Note: the PDK is modified. The flow below ran on ASAP7 with modified .lib files, in which the cells' delays, pin capacitances and power were randomly rescaled. The results are therefore not those of the original ASAP7. The other PDK files (.lef, .gds, wire RC) are unchanged.

==> config.mk <==
export PLATFORM = asap7
export DESIGN_NAME = pole_mac
export DESIGN_NICKNAME = d
export VERILOG_FILES = /design/src/rtl/pole_mac.sv
export SDC_FILE = /design/constraint.sdc
export NUM_CORES = 1
export LEC_CHECK = 0
export ABC_AREA = 1
export BC_NLDM_LIB_FILES = /design/modified/asap7sc7p5t_AO_RVT_FF_nldm_211120.lib /design/modified/asap7sc7p5t_INVBUF_RVT_FF_nldm_220122.lib /design/modified/asap7sc7p5t_OA_RVT_FF_nldm_211120.lib /design/modified/asap7sc7p5t_SIMPLE_RVT_FF_nldm_211120.lib /design/modified/asap7sc7p5t_SEQ_RVT_FF_nldm_220123.lib
export BUFFER_PORTS_ARGS = -buffer_cell BUFx2_ASAP7_75t_R
export CELL_PAD_IN_SITES_DETAIL_PLACEMENT = 1
export CELL_PAD_IN_SITES_GLOBAL_PLACEMENT = 1
export CORE_MARGIN = 2.5
export CORE_UTILIZATION = 45
export CORNER = BC
export CTS_CLUSTER_DIAMETER = 50
export DETAILED_ROUTE_END_ITERATION = 8
export GPL_ROUTABILITY_DRIVEN = 0
export PLACE_DENSITY = 0.85
export SETUP_SLACK_MARGIN = 5.0
export SYNTH_ARGS = -nofsm -noshare
export SYNTH_HDL_FRONTEND = slang
export SYNTH_SLANG_ARGS = --single-unit
==> constraint.sdc <==
# times in ps, capacitances in fF
create_clock -name clk -period 831 [get_ports clk]
set_clock_uncertainty 20 [all_clocks]
set_input_delay 0 -clock clk [delete_from_list [all_inputs] [get_ports clk]]
set_output_delay 0 -clock clk [all_outputs]
set_load 10 [all_outputs]
==> src/rtl/pole_mac.sv <==
// Pole half of an IIR biquad: y = sat24((x - P1*y1 - P2*y2) >>> SHIFT).
// Define IIR_POLE_ROUND_EN for round-half-up instead of floor in SAT.
module pole_mac #(
  parameter logic signed [16:0] P1    = -17'sd62259,
  parameter logic signed [16:0] P2    = 17'sd29655,
  parameter int                 SHIFT = 15
) (
  input  logic               clk,
  input  logic               rst,
  input  logic signed [42:0] Xin,
  input  logic               in_valid,
  input  logic               clr,
  output logic signed [23:0] Yout,
  output logic               out_valid,
  output logic               busy,
  output logic               sat_flag,
  output logic               drop_flag
);

  typedef enum logic [1:0] {
    IDLE,
    MUL1,
    MUL2,
    SAT
  } state_t;

  localparam logic signed [45:0] YMAX = 46'sd8388607;
  localparam logic signed [45:0] YMIN = -46'sd8388608;
`ifdef IIR_POLE_ROUND_EN
  localparam logic signed [45:0] HALF = 46'sd1 <<< (SHIFT - 1);
`endif

  state_t             state_q, state_d;
  logic signed [45:0] acc_q, acc_d;
  logic signed [23:0] y1_q, y1_d;
  logic signed [23:0] y2_q, y2_d;
  logic signed [23:0] yout_d;
  logic               ov_d;
  logic               sat_d;
  logic               drop_d;

  logic signed [16:0] coef;
  logic signed [23:0] opnd;
  logic signed [40:0] prod;
  logic signed [45:0] prod_ext;
  logic signed [45:0] shifted;
  logic signed [23:0] ysat;
  logic               clamp;

  // One shared multiplier; the operand pair follows the state
  always_comb begin
    coef = P1;
    opnd = y1_q;
    if (state_q == MUL2) begin
      coef = P2;
      opnd = y2_q;
    end
  end

  assign prod     = coef * opnd;
  assign prod_ext = {{5{prod[40]}}, prod};

`ifdef IIR_POLE_ROUND_EN
  assign shifted = (acc_q + HALF) >>> SHIFT;
`else
  assign shifted = acc_q >>> SHIFT;
`endif

  always_comb begin
    ysat  = shifted[23:0];
    clamp = 1'b0;
    if (shifted > YMAX) begin
      ysat  = YMAX[23:0];
      clamp = 1'b1;
    end else if (shifted < YMIN) begin
      ysat  = YMIN[23:0];
      clamp = 1'b1;
    end
  end

  always_comb begin
    state_d = state_q;
    acc_d   = acc_q;
    y1_d    = y1_q;
    y2_d    = y2_q;
    yout_d  = Yout;
    ov_d    = 1'b0;
    sat_d   = sat_flag;
    drop_d  = drop_flag;
    if (clr) begin
      state_d = IDLE;
      acc_d   = '0;
      y1_d    = '0;
      y2_d    = '0;
      yout_d  = '0;
      sat_d   = 1'b0;
      drop_d  = 1'b0;
    end else begin
      if (in_valid && state_q != IDLE)
        drop_d = 1'b1;
      unique case (state_q)
        IDLE: begin
          if (in_valid) begin
            acc_d   = {{3{Xin[42]}}, Xin};
            state_d = MUL1;
          end
        end
        MUL1: begin
          acc_d   = acc_q - prod_ext;
          state_d = MUL2;
        end
        MUL2: begin
          acc_d   = acc_q - prod_ext;
          state_d = SAT;
        end
        SAT: begin
          yout_d  = ysat;
          y1_d    = ysat;
          y2_d    = y1_q;
          ov_d    = 1'b1;
          state_d = IDLE;
          if (clamp)
            sat_d = 1'b1;
        end
        default: state_d = IDLE;
      endcase
    end
  end

  always_ff @(posedge clk or negedge rst) begin
    if (!rst) begin
      state_q   <= IDLE;
      acc_q     <= '0;
      y1_q      <= '0;
      y2_q      <= '0;
      Yout      <= '0;
      out_valid <= 1'b0;
      sat_flag  <= 1'b0;
      drop_flag <= 1'b0;
    end else begin
      state_q   <= state_d;
      acc_q     <= acc_d;
      y1_q      <= y1_d;
      y2_q      <= y2_d;
      Yout      <= yout_d;
      out_valid <= ov_d;
      sat_flag  <= sat_d;
      drop_flag <= drop_d;
    end
  end

  assign busy = (state_q != IDLE);

endmodule

==> asap7_excerpts/config.mk <==
# Some lines of asap7/config.mk
# The design's config.mk overrides what is set with ?=.
export DONT_USE_CELLS          = *x1p*_ASAP7* *xp*_ASAP7*
export DONT_USE_CELLS          += SDF* ICG*
export IO_PLACER_H             ?= M4
export IO_PLACER_V             ?= M5
export MIN_ROUTING_LAYER       ?= M2
export MIN_CLK_ROUTING_LAYER   ?= M4
export MAX_ROUTING_LAYER       ?= M7
==> asap7_excerpts/tech.lef <==
# Some lines of asap7/lef/asap7_tech_1x_201209.lef
LAYER M1
  TYPE ROUTING ;
  DIRECTION VERTICAL ;
  PITCH 0.036 ;
  WIDTH 0.018 ;
END M1
LAYER M2
  TYPE ROUTING ;
  DIRECTION HORIZONTAL ;
  WIDTH 0.018 ;
  PITCH 0.045 0.036 ;
END M2
LAYER M3
  TYPE ROUTING ;
  DIRECTION VERTICAL ;
  PITCH 0.036 ;
  WIDTH 0.018 ;
END M3
LAYER M4
  TYPE ROUTING ;
  DIRECTION HORIZONTAL ;
  PITCH 0.048 ;
  WIDTH 0.024 ;
END M4
LAYER M5
  TYPE ROUTING ;
  DIRECTION VERTICAL ;
  PITCH 0.048 ;
  WIDTH 0.024 ;
END M5
LAYER M6
  TYPE ROUTING ;
  DIRECTION HORIZONTAL ;
  PITCH 0.064 ;
  WIDTH 0.032 ;
END M6
LAYER M7
  TYPE ROUTING ;
  DIRECTION VERTICAL ;
  PITCH 0.064 ;
  WIDTH 0.032 ;
  TYPE ROUTING ;
  DIRECTION VERTICAL ;
END M7
# Some lines of asap7/lef/asap7sc7p5t_28_R_1x_220121a.lef
SITE asap7sc7p5t
  CLASS CORE ;
  SIZE 0.054 BY 0.270 ;
END asap7sc7p5t
==> asap7_excerpts/setRC.tcl <==
# Some lines of asap7/setRC.tcl
# Resistance in kohm and capacitance in fF, per um of wire. Final timing uses extracted values instead.
set_layer_rc -layer M2 -resistance 4.62311E-02 -capacitance 1.84542E-01
set_layer_rc -layer M3 -resistance 3.63251E-02 -capacitance 1.53955E-01
set_layer_rc -layer M4 -resistance 2.03083E-02 -capacitance 1.89434E-01
set_layer_rc -layer M5 -resistance 1.93005E-02 -capacitance 1.71593E-01
set_layer_rc -layer M6 -resistance 1.18619E-02 -capacitance 1.76146E-01
set_layer_rc -layer M7 -resistance 1.25311E-02 -capacitance 1.47030E-01
set_wire_rc -signal -resistance 3.23151E-02 -capacitance 1.73323E-01
set_wire_rc -clock -resistance 5.13971E-02 -capacitance 1.44549E-01
==> asap7_excerpts/modified/cells.lib <==
/* Modified .lib (not the original ASAP7 values) */
/* An excerpt, not the whole library; the values are the modified ones that the flow read. It holds,
   for a selection of cell families, the type with the most total area after synthesis of the first
   run. Some cells of the worst setup path after layout of the first run are included. Delay tables
   are given for some arcs of that path, cut to the rows and columns near its slews and loads. Of an
   arc's conditions, only those that set its delay on the path are kept. Further tables are
   examples, with their first few index points only. Units and nominal conditions, the same in each
   file, are given once. Everything else is left out. */
/* /design/modified/asap7sc7p5t_AO_RVT_FF_nldm_211120.lib (modified) */
library (asap7sc7p5t_AO_RVT_FF_nldm_211120) {
  delay_model : table_lookup;
  capacitive_load_unit (1,ff);
  leakage_power_unit : "1pW";
  time_unit : "1ps";
  voltage_unit : "1V";
  input_threshold_pct_fall : 50;
  input_threshold_pct_rise : 50;
  nom_voltage : 0.77;
  output_threshold_pct_fall : 50;
  output_threshold_pct_rise : 50;
  slew_lower_threshold_pct_fall : 10;
  slew_lower_threshold_pct_rise : 10;
  slew_upper_threshold_pct_fall : 90;
  slew_upper_threshold_pct_rise : 90;
  lu_table_template (delay_template_7x7_x1) {
    variable_1 : input_net_transition;
    variable_2 : total_output_net_capacitance;
  }
  cell (AO21x1_ASAP7_75t_R) {
    area : 0.08748;
    leakage_power () {
      value : 78.7345;
    }
    pin (Y) {
      direction : output;
      function : "(A1 * A2) + (B)";
      timing () {
        related_pin : "A1";
        timing_sense : positive_unate;
        timing_type : combinational;
        cell_fall (delay_template_7x7_x1) {
          index_1 ("5, 10, 20");
          index_2 ("1.44, 2.88");
          values ( \
            "25.6481, 31.5496", \
            "27.9744, 33.8835", \
            "32.4893, 38.4095" \
          );
        }
      }
    }
    pin (A1) {
      direction : input;
      capacitance : 0.595208;
      rise_capacitance : 0.595208;
      fall_capacitance : 0.587133;
    }
    pin (A2) {
      direction : input;
      capacitance : 0.608806;
      rise_capacitance : 0.608806;
      fall_capacitance : 0.608641;
    }
    pin (B) {
      direction : input;
      capacitance : 0.609084;
      rise_capacitance : 0.601745;
      fall_capacitance : 0.609084;
    }
  }
}
/* /design/modified/asap7sc7p5t_INVBUF_RVT_FF_nldm_220122.lib (modified) */
library (asap7sc7p5t_INVBUF_RVT_FF_nldm_211120) {
  lu_table_template (delay_template_7x7_x1) {
    variable_1 : input_net_transition;
    variable_2 : total_output_net_capacitance;
  }
  cell (BUFx2_ASAP7_75t_R) {
    area : 0.0729;
    leakage_power () {
      value : 158.301;
    }
    pin (Y) {
      direction : output;
      function : "A";
    }
    pin (A) {
      direction : input;
      capacitance : 0.588583;
      rise_capacitance : 0.588583;
      fall_capacitance : 0.58824;
    }
  }
  cell (BUFx6f_ASAP7_75t_R) {
    area : 0.1458;
    pin (Y) {
      direction : output;
      function : "A";
      timing () {
        related_pin : "A";
        timing_sense : positive_unate;
        timing_type : combinational;
        cell_fall (delay_template_7x7_x1) {
          index_1 ("20, 40, 80");
          index_2 ("2.88, 5.76, 11.52, 23.04, 46.08");
          values ( \
            "24.0033, 26.4037, 30.3607, 37.4408, 50.9727", \
            "30.4479, 32.9814, 37.122, 44.3548, 57.934", \
            "39.4876, 42.2426, 46.6956, 54.1815, 67.8106" \
          );
        }
      }
    }
    pin (A) {
      direction : input;
      capacitance : 1.35982;
      rise_capacitance : 1.35982;
      fall_capacitance : 1.35621;
    }
  }
  cell (INVx1_ASAP7_75t_R) {
    area : 0.04374;
    leakage_power () {
      value : 33.5947;
    }
    pin (Y) {
      direction : output;
      function : "!A";
      timing () {
        related_pin : "A";
        timing_sense : negative_unate;
        timing_type : combinational;
        cell_rise (delay_template_7x7_x1) {
          index_1 ("5, 10, 20, 40, 80");
          index_2 ("0.72, 1.44, 2.88, 5.76, 11.52");
          values ( \
            "5.86879, 8.10032, 12.47, 21.0886, 38.3165", \
            "7.5389, 10.0005, 14.3505, 23.0141, 40.2072", \
            "9.90243, 13.1722, 18.3247, 26.9928, 44.1313", \
            "13.2042, 17.5403, 24.4424, 34.8938, 52.304", \
            "17.7474, 23.7008, 32.9015, 46.9718, 68.0506" \
          );
        }
      }
    }
    pin (A) {
      direction : input;
      capacitance : 0.950365;
      rise_capacitance : 0.950312;
      fall_capacitance : 0.950365;
    }
  }
}
/* /design/modified/asap7sc7p5t_OA_RVT_FF_nldm_211120.lib (modified) */
library (asap7sc7p5t_OA_RVT_FF_nldm_211120) {
  lu_table_template (delay_template_7x7_x1) {
    variable_1 : input_net_transition;
    variable_2 : total_output_net_capacitance;
  }
  cell (OAI21x1_ASAP7_75t_R) {
    area : 0.11664;
    leakage_power () {
      value : 112.637;
    }
    pin (Y) {
      direction : output;
      function : "(!A1 * !A2) + (!B)";
      timing () {
        related_pin : "A2";
        timing_sense : negative_unate;
        timing_type : combinational;
        cell_fall (delay_template_7x7_x1) {
          index_1 ("20, 40, 80, 160");
          index_2 ("1.44, 2.88, 5.76");
          values ( \
            "10.7635, 14.1681, 20.5206", \
            "13.1206, 17.1494, 24.1965", \
            "16.0251, 21.1544, 29.7509", \
            "19.3987, 26.1738, 37.3156" \
          );
        }
      }
    }
    pin (A1) {
      direction : input;
      capacitance : 1.21443;
      rise_capacitance : 1.21443;
      fall_capacitance : 1.20042;
    }
    pin (A2) {
      direction : input;
      capacitance : 1.05734;
      rise_capacitance : 1.05606;
      fall_capacitance : 1.05734;
    }
    pin (B) {
      direction : input;
      capacitance : 1.35131;
      rise_capacitance : 1.3507;
      fall_capacitance : 1.35131;
    }
  }
}
/* /design/modified/asap7sc7p5t_SIMPLE_RVT_FF_nldm_211120.lib (modified) */
library (asap7sc7p5t_SIMPLE_RVT_FF_nldm_250407) {
  lu_table_template (delay_template_7x7) {
    variable_1 : input_net_transition;
    variable_2 : total_output_net_capacitance;
  }
  power_lut_template (power_template_7x7) {
    variable_1 : input_transition_time;
    variable_2 : total_output_net_capacitance;
  }
  cell (AND2x2_ASAP7_75t_R) {
    area : 0.08748;
    cell_leakage_power : 95.959;
    leakage_power () {
      value : 95.959;
    }
    pin (Y) {
      direction : output;
      function : "(A * B)";
      timing () {
        related_pin : "A";
        timing_sense : positive_unate;
        timing_type : combinational;
        cell_fall (delay_template_7x7) {
          index_1 ("20, 40");
          index_2 ("1.44, 2.88");
          values ( \
            "22.1936, 24.7219", \
            "28.0914, 30.7312" \
          );
        }
      }
    }
    pin (A) {
      direction : input;
      capacitance : 0.559872;
      rise_capacitance : 0.559872;
      fall_capacitance : 0.548694;
    }
    pin (B) {
      direction : input;
      capacitance : 0.571241;
      rise_capacitance : 0.570378;
      fall_capacitance : 0.571241;
    }
  }
  cell (FAx1_ASAP7_75t_R) {
    area : 0.20412;
    cell_leakage_power : 154.156;
    leakage_power () {
      value : 154.156;
    }
    pin (CON) {
      direction : output;
      function : "(!A * !B) + (!A * !CI) + (!B * !CI)";
      internal_power () {
        related_pin : "CI";
        rise_power (power_template_7x7) {
          index_1 ("5, 10, 20");
          index_2 ("0.72, 1.44");
          values ( \
            "0.918987, 0.925317", \
            "0.905463, 0.915388", \
            "0.884184, 0.89866" \
          );
        }
      }
    }
    pin (SN) {
      direction : output;
      function : "(A * B * !CI) + (A * !B * CI) + (!A * B * CI) + (!A * !B * !CI)";
      timing () {
        related_pin : "CI";
        timing_sense : non_unate;
        timing_type : combinational;
        cell_fall (delay_template_7x7) {
          index_1 ("20, 40");
          index_2 ("0.72, 1.44, 2.88, 5.76");
          values ( \
            "34.4945, 44.9795, 65.493, 106.002", \
            "40.3948, 51.5333, 72.48, 113.168" \
          );
        }
      }
    }
    pin (A) {
      direction : input;
      capacitance : 2.18631;
      rise_capacitance : 2.18631;
      fall_capacitance : 2.1843;
    }
    pin (B) {
      direction : input;
      capacitance : 2.39892;
      rise_capacitance : 2.39542;
      fall_capacitance : 2.39892;
    }
    pin (CI) {
      direction : input;
      capacitance : 1.76688;
      rise_capacitance : 1.76447;
      fall_capacitance : 1.76688;
    }
  }
  cell (NAND2x1_ASAP7_75t_R) {
    area : 0.08748;
    cell_leakage_power : 74.4833;
    leakage_power () {
      value : 74.4833;
    }
    pin (Y) {
      direction : output;
      function : "(!A) + (!B)";
      timing () {
        related_pin : "A";
        timing_sense : negative_unate;
        timing_type : combinational;
        cell_fall (delay_template_7x7) {
          index_1 ("20, 40, 80");
          index_2 ("0.72, 1.44, 2.88, 5.76");
          values ( \
            "10.3786, 12.991, 17.6076, 25.8582", \
            "12.1641, 15.4922, 21.0559, 30.4742", \
            "13.5361, 18.0422, 25.4124, 37.0263" \
          );
        }
      }
    }
    pin (A) {
      direction : input;
      capacitance : 1.13293;
      rise_capacitance : 1.13293;
      fall_capacitance : 1.09758;
    }
    pin (B) {
      direction : input;
      capacitance : 1.13458;
      rise_capacitance : 1.13289;
      fall_capacitance : 1.13458;
    }
  }
  cell (NOR2x1_ASAP7_75t_R) {
    area : 0.08748;
    cell_leakage_power : 64.6808;
    leakage_power () {
      value : 64.6808;
    }
    pin (Y) {
      direction : output;
      function : "(!A * !B)";
      timing () {
        related_pin : "A";
        timing_sense : negative_unate;
        timing_type : combinational;
        cell_rise (delay_template_7x7) {
          index_1 ("5, 10, 20");
          index_2 ("0.72, 1.44");
          values ( \
            "9.40427, 12.0226", \
            "11.0935, 13.7954", \
            "13.2697, 16.4911" \
          );
        }
      }
    }
    pin (A) {
      direction : input;
      capacitance : 1.45985;
      rise_capacitance : 1.41069;
      fall_capacitance : 1.45985;
    }
    pin (B) {
      direction : input;
      capacitance : 1.47961;
      rise_capacitance : 1.47961;
      fall_capacitance : 1.47699;
    }
  }
  cell (OR2x2_ASAP7_75t_R) {
    area : 0.08748;
    cell_leakage_power : 179.422;
    leakage_power () {
      value : 179.422;
    }
    pin (Y) {
      direction : output;
      function : "(A) + (B)";
      timing () {
        related_pin : "A";
        timing_sense : positive_unate;
        timing_type : combinational;
        cell_rise (delay_template_7x7) {
          index_1 ("5, 10");
          index_2 ("1.44, 2.88, 5.76");
          values ( \
            "15.7121, 18.3029, 22.8702", \
            "17.4288, 20.013, 24.5887" \
          );
        }
      }
    }
    pin (A) {
      direction : input;
      capacitance : 0.562637;
      rise_capacitance : 0.550281;
      fall_capacitance : 0.562637;
    }
    pin (B) {
      direction : input;
      capacitance : 0.560601;
      rise_capacitance : 0.560601;
      fall_capacitance : 0.560042;
    }
  }
  cell (TIEHIx1_ASAP7_75t_R) {
    area : 0.04374;
    cell_leakage_power : 0.934034;
    leakage_power () {
      value : 0.934034;
    }
    pin (H) {
      direction : output;
      function : "1";
    }
  }
  cell (XOR2x2_ASAP7_75t_R) {
    area : 0.16038;
    cell_leakage_power : 167.183;
    leakage_power () {
      value : 167.183;
    }
    pin (Y) {
      direction : output;
      function : "(A * !B) + (!A * B)";
      timing () {
        related_pin : "B";
        timing_sense : positive_unate;
        timing_type : combinational;
        when : "!A";
        cell_fall (delay_template_7x7) {
          index_1 ("10, 20, 40");
          index_2 ("2.88, 5.76");
          values ( \
            "23.8918, 28.3834", \
            "26.3585, 30.8502", \
            "30.5775, 35.1425" \
          );
        }
      }
      internal_power () {
        related_pin : "B";
        rise_power (power_template_7x7) {
          index_1 ("5, 10, 20");
          index_2 ("1.44, 2.88, 5.76");
          values ( \
            "1.48335, 1.49884, 1.5244", \
            "1.46931, 1.48793, 1.50815", \
            "1.46135, 1.47882, 1.50148" \
          );
        }
      }
    }
    pin (A) {
      direction : input;
      capacitance : 1.32445;
      rise_capacitance : 1.2219;
      fall_capacitance : 1.32445;
    }
    pin (B) {
      direction : input;
      capacitance : 1.43871;
      rise_capacitance : 1.43871;
      fall_capacitance : 1.43002;
    }
  }
}
/* /design/modified/asap7sc7p5t_SEQ_RVT_FF_nldm_220123.lib (modified) */
library (asap7sc7p5t_SEQ_RVT_FF_nldm_220123) {
  lu_table_template (delay_template_7x7) {
    variable_1 : input_net_transition;
    variable_2 : total_output_net_capacitance;
  }
  power_lut_template (passive_power_template_7x1) {
    variable_1 : input_transition_time;
  }
  cell (DFFASRHQNx1_ASAP7_75t_R) {
    area : 0.37908;
    leakage_power () {
      value : 265.033;
    }
    pin (QN) {
      direction : output;
      function : "IQN";
      timing () {
        related_pin : "CLK";
        timing_sense : non_unate;
        timing_type : rising_edge;
        cell_fall (delay_template_7x7) {
          index_1 ("10, 20, 40");
          index_2 ("5.76, 11.52, 23.04");
          values ( \
            "61.4004, 77.8677, 107.239", \
            "64.3738, 80.8383, 110.204", \
            "68.7679, 85.2424, 114.644" \
          );
        }
      }
    }
    pin (CLK) {
      direction : input;
      capacitance : 0.724539;
      rise_capacitance : 0.724539;
      fall_capacitance : 0.72426;
      internal_power () {
        when : "(!D * !RESETN * !SETN * !QN)";
        rise_power (passive_power_template_7x1) {
          index_1 ("5, 10, 20");
          values ( \
            "0.438195, 0.431855, 0.425713" \
          );
        }
      }
    }
    pin (D) {
      direction : input;
      capacitance : 0.897738;
      rise_capacitance : 0.897738;
      fall_capacitance : 0.893536;
    }
    pin (RESETN) {
      direction : input;
      capacitance : 1.15619;
      rise_capacitance : 1.15619;
      fall_capacitance : 1.15244;
    }
    pin (SETN) {
      direction : input;
      capacitance : 1.67682;
      rise_capacitance : 1.67344;
      fall_capacitance : 1.67682;
    }
    ff (IQN,IQNN) {
      clear : "!SETN";
      clocked_on : "CLK";
      next_state : "!D";
      preset : "!RESETN";
    }
  }
}
The following results are with the modified .lib, not the original.
# The excerpt's cells in the synthesized netlist of the first run
# synth_cells_by_type
cell,count,area_um2
FAx1,252,51.438
DFFASRHQNx1,99,37.529
XOR2x2,163,26.142
INVx1,556,24.319
NAND2x1,225,19.683
AO21x1,211,18.458
OAI21x1,114,13.297
AND2x2,127,11.110
NOR2x1,62,5.424
BUFx2,51,3.718
OR2x2,23,2.012
BUFx6f,5,0.729
TIEHIx1,1,0.044
other types (30),316,37.908
all cells,2205,251.811

# Worst setup path after layout of the first run, arc by arc
# Loads are pin plus wire capacitance. Wire resistance can move a delay away from a plain table lookup.
# layout_launch
kind,flip-flop to flip-flop
launch_clk_at_ps,73.0
# layout_arcs
cell,pins,edge_in_out,input_wire_delay_ps,input_transition_ps,fanout,load_cap_fF,arc_delay_ps
DFFASRHQNx1,CLK->QN,rise->fall,0.0,28.1,4,6.24,67.1
BUFx6f,A->Y,fall->fall,0.3,46.8,9,11.77,35.6
BUFx6f,A->Y,fall->fall,5.7,29.6,5,5.29,28.7
AND3x4,C->Y,fall->fall,0.8,13.5,2,2.22,25.0
AO21x2,B->Y,fall->fall,0.2,8.9,3,6.93,42.0
FAx1,A->CON,fall->rise,0.5,35.3,1,1.70,29.8
FAx1,CON->SN,rise->fall,0.0,42.0,1,1.54,20.9
INVx1,A->Y,fall->rise,0.2,39.7,1,2.33,21.5
FAx1,CI->SN,rise->fall,0.4,27.3,1,1.57,49.1
INVx1,A->Y,fall->rise,0.2,41.0,1,3.31,26.0
FAx1,B->CON,rise->fall,0.6,33.8,1,3.22,34.9
FAx1,CON->SN,fall->rise,0.0,47.5,1,2.53,31.5
(+7 left out),--,--,--,--,--,--,--
XOR2x2,B->Y,fall->fall,0.4,15.2,4,3.45,25.9
AO21x1,A1->Y,fall->fall,0.1,15.9,2,1.87,32.3
AO21x1,B->Y,fall->fall,0.2,21.0,1,1.65,32.8
INVx1,A->Y,fall->rise,0.4,18.7,1,1.69,13.6
OAI21x1,B->Y,rise->fall,0.2,17.2,2,2.36,13.9
AOI21x1,A2->Y,fall->rise,0.3,19.5,3,4.41,31.8
OAI21x1,A2->Y,rise->fall,0.8,50.0,2,2.66,17.4
NAND2x1,A->Y,fall->rise,0.3,23.5,2,3.01,27.3
NAND2x1,A->Y,rise->fall,0.5,34.9,2,2.15,17.4
AND2x2,A->Y,fall->fall,0.3,22.1,1,1.33,22.6
OAI21x1,A1->Y,fall->rise,0.1,8.1,1,2.16,12.9
OAI21x1,B->Y,rise->fall,0.5,22.4,1,2.11,14.5
# layout_path_end
arrival_time_ps,1004.1
required_time_ps,882.0
path_slack_ps,-122.1

The following results are with the modified .lib, not the original.
==> key figures, run 1 <==
Synthesis
  • Mapped Area: about 250 um2
  • Main area contributors after synthesis: FAx1 20%, DFFASRHQNx1 15%, XOR2x2 10%
  • Post-synth top flop: DFFASRHQNx1
  • Warnings, synthesis: 1
  • Yosys top cell by area: FAx1
  • Yosys top cell area share: 0.204
  • Synthesized area per cell: between 0.1 and 0.15 um2
  • Cell variety after synth: 43
  • Yosys reg bits: 99
  • Post-synthesis sequential area ratio: 0.149
  • Ys async rst share: 1.00
  • Post-Syn Instances: around 2200

Clocking
  • CTS root buffer: BUFx8
  • CTS sink count: 99
  • Clock Latency Late Sink: between 70 and 80 ps
  • Htree depth: 3
  • Clk buf depth: 2
  • CTS buffer count: 9
  • CTS tree: built
  • Clock slew seen by the registers of the worst setup and hold paths: ~30 ps

STA
  • Final WS setup: -122 ps
  • Period minus WS final: roughly 950 ps
  • Fin. Hold Viols: 0
  • Final setup fails: 35
  • Final slew viol count: 0
  • Slew headroom: 0.222
  • Worst hold slack: approximately 3.4 ps
  • TNS Setup: -3326 ps
  • RSZ-0062 raised after global routing: true
  • Worst Tran Pin Value: about 250 ps
  • Fin crit share: 1.15
  • F_max: about 1000 MHz

Layout
  • Post-layout util: 0.563
  • Final std cells w/o fill: approximately 3000
  • Ant diodes: 0
  • Nets: about 3100
  • Area Growth Syn to Fin: 22.5%
  • Share of cells above drive strength 1: 0.392
  • Most common cell after layout, fill and taps aside: INVx1
  • Commonest non-fill, non-tap cells in the layout: 538 x INVx1, 301 x BUFx3, 252 x FAx1, 250 x BUFx2, 212 x NAND2x1

Drt
  • DRC viols: 0
  • DRT iter0 DRCs: 552
  • DRT Pass-1 Iters: 8
  • DR vias/cell: 7.54
  • Final wirelength: between 9000 and 10000 um
  • Via count: roughly 23000
  • Post-DR wirelength/cell: approximately 3.1 um
  • Final ANT Viol Nets: 0

Setup path
  • Cells on worst reg2reg path: 27
  • Critical Path Sink Type: flop
  • WP data required: 882 ps
  • Reg-to-reg critical path endpoint: acc_q[30]$_DFFE_PN0P_
  • Type of origin of the critical path: flop
  • RR Startpoint: state_q[0]$_DFFE_PN0P_
  • CP max FO: 9
  • R2R Setup Slk: -122 ps
  • Setup crit start: state_q[0]$_DFFE_PN0P_
  • CP Class: flop to flop
  • Worst EP arrival: about 1000 ps

Global route
  • GRT overflow: 0
  • Vias in the first global route: between 20000 and 25000
  • GRT Total Usage: 0.127
  • Largest net degree at the start of global routing: 60
  • First-pass GRT wire length: ~13000 um

Die
  • FP Rows: 86
  • Die height: between 20 and 30 um
  • Chip width: roughly 29 um
  • # IOs: 75
  • Core Region: 548 um2
  • Starting Density: 0.460
  • DIE AREA: 821 um2

Run
  • Max-cap violations: 0

Hold path
  • Worst hold start: Xin[16]
  • Worst hold path cell count: 6
  • Hold Path Sink: acc_q[16]$_DFFE_PN0P_
  • Worst min path class: input port to flop

Status
  • Outcome: finished, violations left
  • Failing checks: negative setup slack

Placement
  • Inst Count DP: 2745
  • Buffers on Ports: 74
  • Hpwl dp: 6220 um
cells by family (layout without fill, tap and decap cells):
logic type,after synthesis,in the layout,synth area share
compound gates,488,488,0.205
xor+xnor,212,212,0.135
fa+ha+maj,260,260,0.208
buf+inv,651,1173,0.128
flops,99,99,0.149
other cells,1,99,0.000174
simple gates,494,494,0.174
routing by layer:
| metal | wire, um | up-vias | global-route usage |
|---|---|---|---|
| M1 | - | 7285 | - |
| M2 | 2480 | 12900 | 0.236 |
| M3 | 5130 | 2028 | 0.302 |
| M4 | 1080 | 348 | 0.0297 |
| M5 | 457 | 10 | 0.0386 |
| M6 | 5 | 4 | 0.000958 |
| M7 | 11 | - | 0.000541 |
worst max-delay path: stages (launching register included):
cell and delay [ps]:
DFFASRHQNx1 67, BUFx6f 36, BUFx6f 29, AND3x4 25
AO21x2 42, FAx1 51, INVx1 22, FAx1 49
INVx1 26, FAx1 66, FAx1 65, INVx1 23
FAx1 44, INVx1 20, FAx1 58, BUFx3 31
XOR2x2 26, AO21x1 32, AO21x1 33, INVx1 14
OAI21x1 14, AOI21x1 32, OAI21x1 17, NAND2x1 27
NAND2x1 17, AND2x2 23, OAI21x1 13, OAI21x1 14
stage by stage:
| step | cell area (um2) | worst slack (ps) |
|---|---|---|
| 2_1_floorplan | 258 | -28.6 |
| 6_report | 308 | -122 |
| 3_5_place_dp | 286 | -70.2 |
| 5_1_grt | 308 | -133 |
| 3_3_place_gp | 286 | -50.1 |
| 4_1_cts | 305 | -45.4 |
what timing repair did:
action | CTS | global route
hold endpoints to repair | 89 | 0
setup buffers | 31 | 23
setup endpoints to repair | 37 | 38
gates cloned | 4 | 1
hold buffers | 177 | 0
pin swaps | 68 | 41
sequential cells by signal (all words and copies together), names as in the netlist:
register / flops
drop_flag: 1
y2_q: 24
acc_q: 46
state_q: 2
y1_q: 24
sat_flag: 1
out_valid: 1
cells in the mapped netlist, types with 3 or more instances:
master	n
XNOR2x2	49
OAI21x1	114
AND3x1	39
OA211x2	10
AND2x2	127
AO32x1	30
INVx1	556
NOR2x1	62
AO21x2	4
XOR2x2	163
INVx2	12
NAND2x1	225
OA21x2	29
INVx4	4
DFFASRHQNx1	99
OAI22x1	4
OR2x2	23
BUFx3	18
AO21x1	211
FAx1	252
AOI21x1	30
OR4x1	3
AND3x2	5
AOI22x1	10
NAND2x2	3
BUFx2	51
AO22x1	40
BUFx6f	5
MAJx2	8
worst max path at each step:
stage	end	slack [ps]
5_1_grt	acc_q[30]$_DFFE_PN0P_	-133
6_report	acc_q[30]$_DFFE_PN0P_	-122
2_1_floorplan	acc_q[36]$_DFFE_PN0P_	-29
4_1_cts	acc_q[42]$_DFFE_PN0P_	-45
3_3_place_gp	acc_q[42]$_DFFE_PN0P_	-50
3_5_place_dp	acc_q[45]$_DFFE_PN0P_	-70
final cells by class:
type                    count  area (um2)
well taps                 172        5.02
flip-flops and latches     99        37.5
repair inverters            3       0.233
fillers                  4186         240
inverters                 573        25.8
tie cells                  99        4.33
repair buffers            581        49.0
clock buffers              11        1.92
clock inverters             5       0.642
multi-input cells        1454         184
Power of run 1 is not shown: default switching activity piles up to over one toggle a cycle in this logic, so the estimate is an artifact.
==> run 2: changes to the inputs <==
- PLACE_DENSITY: 0.85 -> 0.82
- SLEW_MARGIN: unset -> 20
- clock period: 831 -> 880 ps (I/O delays scaled with it)
The following results are with the modified .lib, not the original.
==> run 2 against run 1 <==
Net effect: the run still ends with negative setup slack unresolved; maximum frequency grew 6.3%; core utilization shrank 2.9 points; hold slack lost 0.33 ps; non-clock buffer count shrank 187; global-route usage shrank 2.0 points; routed wire length shrank 18%; flip-flop and latch count is the same; critical path type unchanged; critical endpoint is now acc_q[45]$_DFFE_PN0P_; largest cell class unchanged.
==> key figures, run 2 (synthesized netlist as in run 1, its figures left out) <==
Global route
  • GRT Total Usage: 0.106 (-0.0203)
  • First-pass GRT wire length: 11100 um (-14%)
  • GRT overflow: 0 (unchanged)
  • Vias in the first global route: 19700 (-10%)
  • Largest net degree at the start of global routing: 62 (+3.3%)

STA
  • Fin crit share: 1.02 (-0.128)
  • Final WS setup: -16.4 ps (+106 ps)
  • Period minus WS final: 896 ps (-56.6 ps)
  • TNS Setup: -164 ps (+3162 ps)
  • Final setup fails: 22 (-37%)
  • RSZ-0062 raised after global routing: true
  • Worst Tran Pin Value: 238 ps (-11.1 ps)
  • F_max: 1120 MHz (+6.3%)
  • Final slew viol count: 0 (unchanged)
  • Fin. Hold Viols: 0 (unchanged)
  • Slew headroom: 0.257 (+0.0348)

Setup path
  • Crit path top cell by count: INVx1
  • Critical Path Sink Type: flop
  • CP max stage cell: DFFASRHQNx1
  • RR Startpoint: state_q[1]$_DFFE_PN0P_
  • WP data required: 917 ps (+35 ps)
  • Setup crit start: state_q[1]$_DFFE_PN0P_
  • CP Class: flop to flop
  • CP max FO: 6 (-3)
  • Worst EP arrival: 933 ps (-71 ps)
  • Critical Path Max Stage Delay: 66 ps (about the same)
  • Type of origin of the critical path: flop

Die
  • # IOs: 75 (unchanged)
  • Chip width: 28.7 um (unchanged)
  • FP Rows: 86 (unchanged)
  • Core Region: 548 um2 (unchanged)
  • Die height: 28.7 um (unchanged)
  • DIE AREA: 821 um2 (unchanged)
  • Starting Density: 0.460 (unchanged)

Layout
  • Nets: 2930 (-6.1%)
  • Largest registers: acc_q (46), y1_q (24), y2_q (24)
  • Largest reg by FF count: acc_q
  • Post-route cell area: 292 um2 (-5.2%)
  • Ant diodes: 0 (unchanged)
  • Most common cell after layout, fill and taps aside: INVx1
  • Final std cells w/o fill: 2808 (-6.3%)
  • Area Growth Syn to Fin: 16.1%
  • Max reg flops: 46 (unchanged)
  • Share of cells above drive strength 1: 0.347 (-0.0444)
  • Commonest non-fill, non-tap cells in the layout: 542 x INVx1, 252 x FAx1, 244 x BUFx2, 211 x NAND2x1, 197 x AO21x1

Status
  • Outcome: finished, violations left
  • Failing checks: negative setup slack

Clocking
  • CTS root buffer: BUFx8
  • Clock slew seen by the registers of the worst setup and hold paths: 29 ps (about the same)
  • Htree depth: 3 (unchanged)
  • Clk buf depth: 2 (unchanged)
  • Clock Latency Late Sink: 74 ps (about the same)
  • CTS tree: built
  • CTS buffer count: 9 (unchanged)
  • CTS sink count: 99 (unchanged)

Drt
  • DRT Pass-1 Iters: 4 (-4)
  • Post-DR wirelength/cell: 2.68 um (-12%)
  • DRC viols: 0 (unchanged)
  • DRT iter0 DRCs: 366 (-34%)
  • DR vias/cell: 7.26 (-3.7%)
  • Final ANT Viol Nets: 0 (unchanged)
  • Final wirelength: 7520 um (-18%)
  • Via count: 20400 (-9.7%)

Placement
  • Inst Count DP: 2544 (-7.3%)
  • Dpl cell area: 267 um2 (-6.7%)
  • Buffers on Ports: 74 (unchanged)
  • Pre-CTS setup slack: -27.2 ps (+43.0 ps)
  • Hpwl dp: 5720 um (-7.9%)

Run
  • Max-cap violations: 0 (unchanged)

Hold path
  • Worst min path class: input port to flop
  • Worst hold start: Xin[14]
-- run 2: worst paths after layout --
| check | endpoint | slack (ps) | depth (start not counted) |
|---|---|---|---|
| setup reg to reg | acc_q[45]$_DFFE_PN0P_ | -16 | 29 |
| setup / recovery | acc_q[45]$_DFFE_PN0P_ | -16 | 29 |
| max in group asynchronous | y2_q[6]$_DFFE_PN0P_ | 763 | 6 |
| min in group asynchronous | acc_q[45]$_DFFE_PN0P_ | 4 | 5 |
| hold reg to reg | acc_q[27]$_DFFE_PN0P_ | 29 | 1 |
| hold / removal | acc_q[14]$_DFFE_PN0P_ | 3 | 6 |
-- run 2: cell type report --
type / count / area [um2]
fillers: 3991 / 255
multi-input cells: 1454 / 185
flip-flops and latches: 99 / 37.5
repair inverters: 1 / 0.0729
well taps: 172 / 5.02
repair buffers: 394 / 32.6
clock buffers: 10 / 1.81
clock inverters: 6 / 0.598
tie cells: 99 / 4.33
inverters: 573 / 25.7
-- run 2: stage by stage --
| step | utilization | hold WS (ps) |
|---|---|---|
| global route | 0.534 | 1.33 |
| detailed placement | 0.487 | 10.3 |
| finish | 0.534 | 3.05 |
| floorplan | - | -37.9 |
| global placement | 0.487 | 10.5 |
| CTS | 0.524 | 0.762 |
-- run 2: critical path, delay by kind of cell (launching register included) --
family,cells,cell delay (ps)
and+or+nand+nor,5,121
DFF,1,66
adders and majority gates,5,269
buffers and inverters,9,165
AOI/OAI and AO/OA,9,195
xor gates and xnor gates,1,34
-- run 2: routing by layer --
metal	wire length, um	track usage	up-vias
M5	224	0.0219	6
M3	4260	0.253	1422
M2	2290	0.215	11900
M1	-	-	6900
M7	0	0	-
M4	739	0.0186	164
M6	0	0	0
-- run 2: repair_timing --
item | in CTS | in global routing
gates cloned | 4 | 4
pin swaps | 58 | 106
setup buffers | 36 | 32
hold buffers | 172 | 0
endpoints found under the setup margin | 27 | 29
hold endpoints to repair | 87 | 0
Power of run 2 is left out for the same reason.
==> run 3: changes to the inputs <==
- PLACE_DENSITY: 0.82 -> unset
- PLACE_DENSITY_LB_ADDON: unset -> 0.1
The following results are with the modified .lib, not the original.
==> run 3 against run 2 <==
Net effect: routed wire length fell by 2.6%; core utilization is 0.22 points lower; hold slack better by 2.4 ps; die area unchanged; via count decreased by 3.8%; the run still ends with negative setup slack unresolved; flip-flop and latch count unchanged; cell area decreased by 0.41%; critical endpoint is now acc_q[25]$_DFFE_PN0P_; sequential share of layout area up 0.053 points.
==> key figures, run 3 (synthesized netlist as in run 1, its figures left out) <==
Layout
  • Most common cell after layout, fill and taps aside: INVx1
  • Post-route cell area: 291 um2 (-0.41%)
  • Nets: 2947 (+0.58%)
  • Largest registers: acc_q (46), y1_q (24), y2_q (24)
  • Max reg flops: 46 (unchanged)
  • Post-layout util: 0.532 (-0.00221)
  • Largest reg by FF count: acc_q
  • Commonest non-fill, non-tap cells in the layout: 546 x INVx1, 252 x FAx1, 252 x BUFx2, 214 x NAND2x1, 197 x AO21x1
  • Fill count: 4232 (+6.0%)
  • Share of cells above drive strength 1: 0.346 (-0.000717)
  • Ant diodes: 0 (unchanged)
  • Area Growth Syn to Fin: 15.7%

Global route
  • GRT Total Usage: 0.108 (+0.00120)
  • First-pass GRT wire length: 11100 um (-0.15%)
  • Vias in the first global route: 19500 (-1.2%)
  • GRT overflow: 0 (unchanged)
  • Largest net degree at the start of global routing: 51 (-18%)

Setup path
  • R2R Setup Slk: -3 ps (+14 ps)
  • Type of origin of the critical path: flop
  • WP data required: 918 ps (about the same)
  • Setup crit start: state_q[1]$_DFFE_PN0P_
  • Reg-to-reg critical path endpoint: acc_q[25]$_DFFE_PN0P_
  • CP Class: flop to flop
  • Worst Setup EP: acc_q[25]$_DFFE_PN0P_
  • Cells on worst reg2reg path: 25 (-14%)
  • Critical Path Sink Type: flop
  • RR Startpoint: state_q[1]$_DFFE_PN0P_
  • CP max FO: 10 (+4)
  • Worst EP arrival: 921 ps (-13 ps)

Clocking
  • CTS tree: built
  • Clock Latency Late Sink: 75 ps (about the same)
  • CTS sink count: 99 (unchanged)
  • CTS buffer count: 9 (unchanged)
  • Clk buf depth: 2 (unchanged)
  • CTS root buffer: BUFx8
  • Clock slew seen by the registers of the worst setup and hold paths: 30 ps (about the same)
  • Htree depth: 3 (unchanged)

STA
  • F_max: 1130 MHz (+1.6%)
  • Period minus WS final: 883 ps (-13.8 ps)
  • Final slew viol count: 0 (unchanged)
  • Slew headroom: 0.243 (-0.0134)
  • Final setup fails: 1 (-95%)
  • Worst Tran Pin Value: 242 ps (+4.28 ps)
  • Final WS setup: -2.68 ps (+13.8 ps)
  • Fin. Hold Viols: 0 (unchanged)
  • Fin crit share: 1.00 (-0.0156)
  • RSZ-0062 raised after global routing: true

Placement
  • Dpl cell area: 269 um2 (+0.92%)
  • Hpwl dp: 5930 um (+3.5%)
  • Pre-CTS setup slack: -19.7 ps (+7.48 ps)
  • Buffers on Ports: 74 (unchanged)

Drt
  • M4 wire length: 521 um (-29%)
  • Routed wl M3: 4070 um (-4.3%)
  • DRC viols: 0 (unchanged)
  • DRT iter0 DRCs: 372 (+1.6%)
  • M2 WL: 2480 um (+8.1%)
  • Final wirelength: 7320 um (-2.6%)
  • DR vias/cell: 6.95 (-4.4%)
  • Final ANT Viol Nets: 0 (unchanged)
  • DRT Pass-1 Iters: 4 (unchanged)
  • Via count: 19600 (-3.8%)
  • Post-DR wirelength/cell: 2.59 um (-3.2%)

Status
  • Outcome: finished, violations left
  • Failing checks: negative setup slack

Die
  • Starting Density: 0.460 (unchanged)
  • Core Region: 548 um2 (unchanged)
  • FP Rows: 86 (unchanged)
  • Chip width: 28.7 um (unchanged)
  • Die height: 28.7 um (unchanged)
  • # IOs: 75 (unchanged)
  • DIE AREA: 821 um2 (unchanged)

Hold path
  • Worst min path class: input port to asynchronous set/reset pin

Run
  • Max-cap violations: 0 (unchanged)
[run 3: cell types whose count changed in the layout (fill, tap and decap cells not counted), sizes merged]
cell	change
BUF	+17
CKINVDC	+1
INV	-1
[run 3: critical path: stages, from the launching register on]
cell and delay, ps:
DFFASRHQNx1 61, INVx4 22, BUFx6f 28, AND3x1 31
INVx1 19, NAND2x2 26, BUFx3 27, INVx1 10
FAx1 63, AND2x2 33, FAx1 50, INVx1 22
FAx1 62, XOR2x2 40, FAx1 46, BUFx3 30
XOR2x2 35, NAND2x1 22, OR4x1 36, OAI21x1 22
AOI21x1 30, OAI21x1 28, XNOR2x2 32, AO21x1 25
BUFx2 26, OAI21x1 7
[run 3: per-stage QoR]
| step | instances | hold WS (ps) | setup TNS [ps] |
|---|---|---|---|
| floorplan | 2303 | -37.9 | 0 |
| global placement | 2572 | 13.8 | -88.2 |
| detailed placement | 2572 | 14.5 | -178 |
| CTS | 2802 | 2.46 | 0 |
| global route | 2825 | 4.77 | -338 |
| finish | 2825 | 5.41 | -2.68 |
[run 3: layout make-up]
class	count	area [um2]	share of cell area
tap	172	5.02	0.0172
clock buffer	9	1.57	0.00541
timing repair buffer	412	33.1	0.114
multi-input combinational	1454	183	0.629
inverter	573	25.7	0.0881
clock inverter	7	0.831	0.00285
tie	99	4.33	0.0149
sequential	99	37.5	0.129
[run 3: worst min path at each step]
stage               startpoint                    end  slack, ps  cells after the start
floorplan                  rst   acc_q[0]$_DFFE_PN0P_        -38                      0
global placement       Xin[33]  acc_q[33]$_DFFE_PN0P_         14                      4
detailed placement     Xin[34]  acc_q[34]$_DFFE_PN0P_         15                      4
CTS                    Xin[42]  acc_q[45]$_DFFE_PN0P_          2                      8
global route            Xin[7]   acc_q[7]$_DFFE_PN0P_          5                      6
finish                     rst    y1_q[8]$_DFFE_PN0P_          5                      6
[run 3: routing by layer]
layer	vias to the layer above	part of all wire	GRT usage
M1	6938	-	-
M6	0	0	0
M5	6	0.034	0.0279
M2	11600	0.34	0.223
M3	947	0.56	0.251
M7	-	0	0
M4	145	0.071	0.0126
[run 3: timing repair]
item,4_1_cts,5_1_grt
setup endpoints to repair,23,30
endpoints found under the hold margin,98,0
gates cloned,3,0
hold buffers,179,0
pin swaps,71,58
setup buffers,32,23
Power of run 3 is left out for the same reason.
